### src/rtl/bin_to_bcd.sv
// bin_to_bcd: registered 6-bit binary to two-digit BCD converter using double-dabble
module bin_to_bcd (
  input  logic       clock,
  input  logic       reset,
  input  logic [5:0] binary,
  output logic [3:0] high_bcd,
  output logic [3:0] low_bcd
);
  logic [7:0] bcd;
  logic [3:0] high_d, high_q, low_d, low_q;
  // shift-add-3 over all six input bits, MSB first
  always_comb begin
    bcd = 8'd0;
    for (int i = 5; i >= 0; i--) begin
      bcd[7:4] = (bcd[7:4] >= 4'd5) ? bcd[7:4] + 4'd3 : bcd[7:4];
      bcd[3:0] = (bcd[3:0] >= 4'd5) ? bcd[3:0] + 4'd3 : bcd[3:0];
      bcd = {bcd[6:0], binary[i]};
    end
    high_d = bcd[7:4];
    low_d = bcd[3:0];
  end
  // output register; reset wins over the new conversion
  always_ff @(posedge clock) begin
    high_q <= reset ? 4'd0 : high_d;
    low_q <= reset ? 4'd0 : low_d;
  end
  assign high_bcd = high_q;
  assign low_bcd = low_q;
endmodule

### config.mk
export PLATFORM = asap7
export DESIGN_NAME = bin_to_bcd
export DESIGN_NICKNAME = d
export VERILOG_FILES = /design/src/rtl/bin_to_bcd.sv
export SDC_FILE = /design/constraint.sdc
export NUM_CORES = 1
export LEC_CHECK = 0
export ABC_AREA = 1
export BUFFER_PORTS_ARGS = -buffer_cell BUFx3_ASAP7_75t_R
export CAP_MARGIN = 20
export CELL_PAD_IN_SITES_DETAIL_PLACEMENT = 2
export CELL_PAD_IN_SITES_GLOBAL_PLACEMENT = 2
export CORE_UTILIZATION = 32
export CORNER = BC
export CTS_BUF_LIST = BUFx4_ASAP7_75t_R
export DETAILED_ROUTE_END_ITERATION = 6
export PLACE_DENSITY_LB_ADDON = 0.1
export SLEW_MARGIN = 40
export SYNTH_ARGS = -nofsm -noshare
export SYNTH_HDL_FRONTEND = slang
export SYNTH_SLANG_ARGS = --single-unit
### constraint.sdc
# times in ps, capacitances in fF
create_clock -name clock -period 200 [get_ports clock]
set_input_delay 20 -clock clock [delete_from_list [all_inputs] [get_ports clock]]
set_output_delay 20 -clock clock [all_outputs]
set_load 1 [all_outputs]
==> reports/results.ini <==
[status]
status=completed

[floorplan]
dieWidth_um=6.89
io_pins=16
start_util_pct=34.3
dieArea_um2=47.5
die_height_um=6.89
row_count=17
core_um2=22.3

[layout]
n_antenna_cell=0
fill_cells=173
area_growth_pct=30.5
register_area_um2=2.04
drive_gt1_share_pct=40.2
nets=91
multi_input_area_um2=4.34
fin_cells=116

[routing]
detail-route-antenna-nets=0
wl_um=120
first_pass_iters=2
first_iter_violations=1
drc_errors=0
via_per_inst=4.34
wire_per_inst_um=1.03
vias=504

[clock_network]
h-tree-depth=1
cts_root_buf=BUFx4
cts_resized=0
clock_path_buffers=2
clkSinkCount=7
ctsHoldBuffers=2
cts_tree=built
cts_setup_buffers=0
numCtsBuffers=3
clkTransAtPathRegs_ps=9

[worst_setup_path]
crit_type=primary input to flip-flop
arrival_ps=153
critPathMostFrequentCell=NAND2x2
path_cells=BUFx3, NOR2x2, NAND2x2, OAI21x1, NAND2x2, NAND2x2, XOR2x2, NAND2x1, AOI21x1
critPathMaxFanout=6
worst_path_largest_cell_delay_ps=25
cp-end-kind=flip-flop
crit_path_start_kind=primary input
crit_slowest_cell=XOR2x2
required_ps=225

[min_path]
worstHoldPathType=primary input to flip-flop

[timing]
finalCritPeriodShare_pct=64.0
fin_crit_ps=128
max-slew-margin-rel_pct=88.5
worst_pin_slew_ps=36.7
fmax_ghz=7.81
hold_violations=0
finalSetupViolations=0
grt_setup_unrepaired=no
fin_setup_tns_ps=0
maxSlewViolCount=0

[power]
p_leak_nw=5.57
power_frac_comb_pct=29.8
internal_power_mw=0.129
peakVddDrop_mv=4.82
swShare_pct=27.7
pwr-share-seq_pct=33.3
netSwitchingPower_mw=0.0497
clockPowerShare_pct=36.9
powerDensity_mw_per_mm2=17900

[global_routing]
grtUsagem3_pct=6.61
busiest_layer=M2
overflow=0
grt_first_pass_wirelength_um=228
track_usage_pct=3.69
use_m2_pct=7.80
grtUsagem4_pct=1.29
grt_max_degree=7
grt_pass1_vias=577

[placement]
hpwl_um=111
dp.cells=110
portBuffers=14
gp_congestion=0.466

[synthesis]
ys_top_cells_by_count=INVx1, AOI21x1, DFFHQNx1
ys_types=19
synthCells=66
ys_seq_elements=7
postSynth.asyncResetShare_pct=0
ys.flop_type=DFFHQNx1
yosysMostFrequentCell=INVx1
synth.cell_area_um2=7.65
yosys-top-cells-area=DFFHQNx1, AOI21x1, INVx1
yosysWarnings=1
post-synth-top-area-cell=DFFHQNx1
synth.net_count=74
ys_seq_area_share_pct=26.7
synth_top_area_share_pct=26.7
syn_area_per_cell_um2=0.116

[run]
max_cap_viol_count=0

stage by stage:
step	area [um2]	worst slack [ps]	hold WS [ps]	total power, mW	utilization [%]
global placement	9.43	34.2	30.5	0.114	42.3
detailed placement	9.43	32.9	30.9	0.114	42.3
global route	9.99	66.7	5.07	0.186	44.8
floorplan	7.65	45.3	14.7	0.102	-
CTS	9.99	73.1	4.14	0.181	44.8
finish	9.99	72.0	3.92	0.179	44.8
layout make-up:
class | instances | share of cell area, %
tie cells | 1 | 0.438
repair buffers | 16 | 13.7
well taps | 34 | 9.93
multi-input cells | 37 | 43.5
inverters | 17 | 7.88
clock buffers | 4 | 4.09
flip-flops and latches | 7 | 20.4
layout by cell type (no fill, tap or decap):
master and count:
XOR2x2 1, AND3x4 1, OAI21x1 5, BUFx2 2, INVx1 14, NOR2x1 3
DFFHQNx1 7, BUFx4 4, AOI21x1 8, NOR3x1 1, TIELOx1 1, BUFx3 14
INVx2 3, AND2x2 2, NOR2x2 2, NAND2x2 3, AO21x1 2, OA211x2 1
NAND3x1 2, NAND2x1 6
per-layer routing:
metal	up-vias	routed length [um]
M1	227	-
M2	248	50
M3	18	53
M4	11	6
M5	0	9
M6	0	0
M7	-	0
final timing paths:
| path | startpoint | endpoint | slack, ps | depth (start not counted) |
|---|---|---|---|---|
| worst min-delay path | binary[1] | low_bcd[1] | 4 | 3 |
| worst max-delay path | binary[3] | low_bcd[2] | 72 | 9 |
kinds of logic (layout without fill, tap and decap cells):
kind of cell    count (synthesis)  in the layout  share of synthesized area [%]
buf+inv                        21             37                           16.0
simple gates                   20             20                           31.0
other cells                     1              1                          0.571
flops                           7              7                           26.7
compound gates                 16             16                           23.6
xor+xnor                        1              1                           2.10
critical path, delay by kind of cell:
kind | cells | cell delay, ps
AOI/OAI and AO/OA | 2 | 26
buffers and inverters | 1 | 16
xor gates and xnor gates | 1 | 25
and+or+nand+nor | 5 | 62
state kept, by name, indices dropped and copies added, names as in the netlist:
| register | cells |
|---|---|
| low_bcd | 4 |
| high_bcd | 3 |
power by group through the flow:
stage          clock network (mW)  registers [mW]  logic, mW
6_report                   0.0661          0.0597     0.0533
2_1_floorplan                   0          0.0608     0.0408
3_3_place_gp                    0          0.0608     0.0528
4_1_cts                    0.0670          0.0597     0.0542
5_1_grt                    0.0695          0.0597     0.0567
3_5_place_dp                    0          0.0610     0.0533
(Power assumes the default switching activity.)
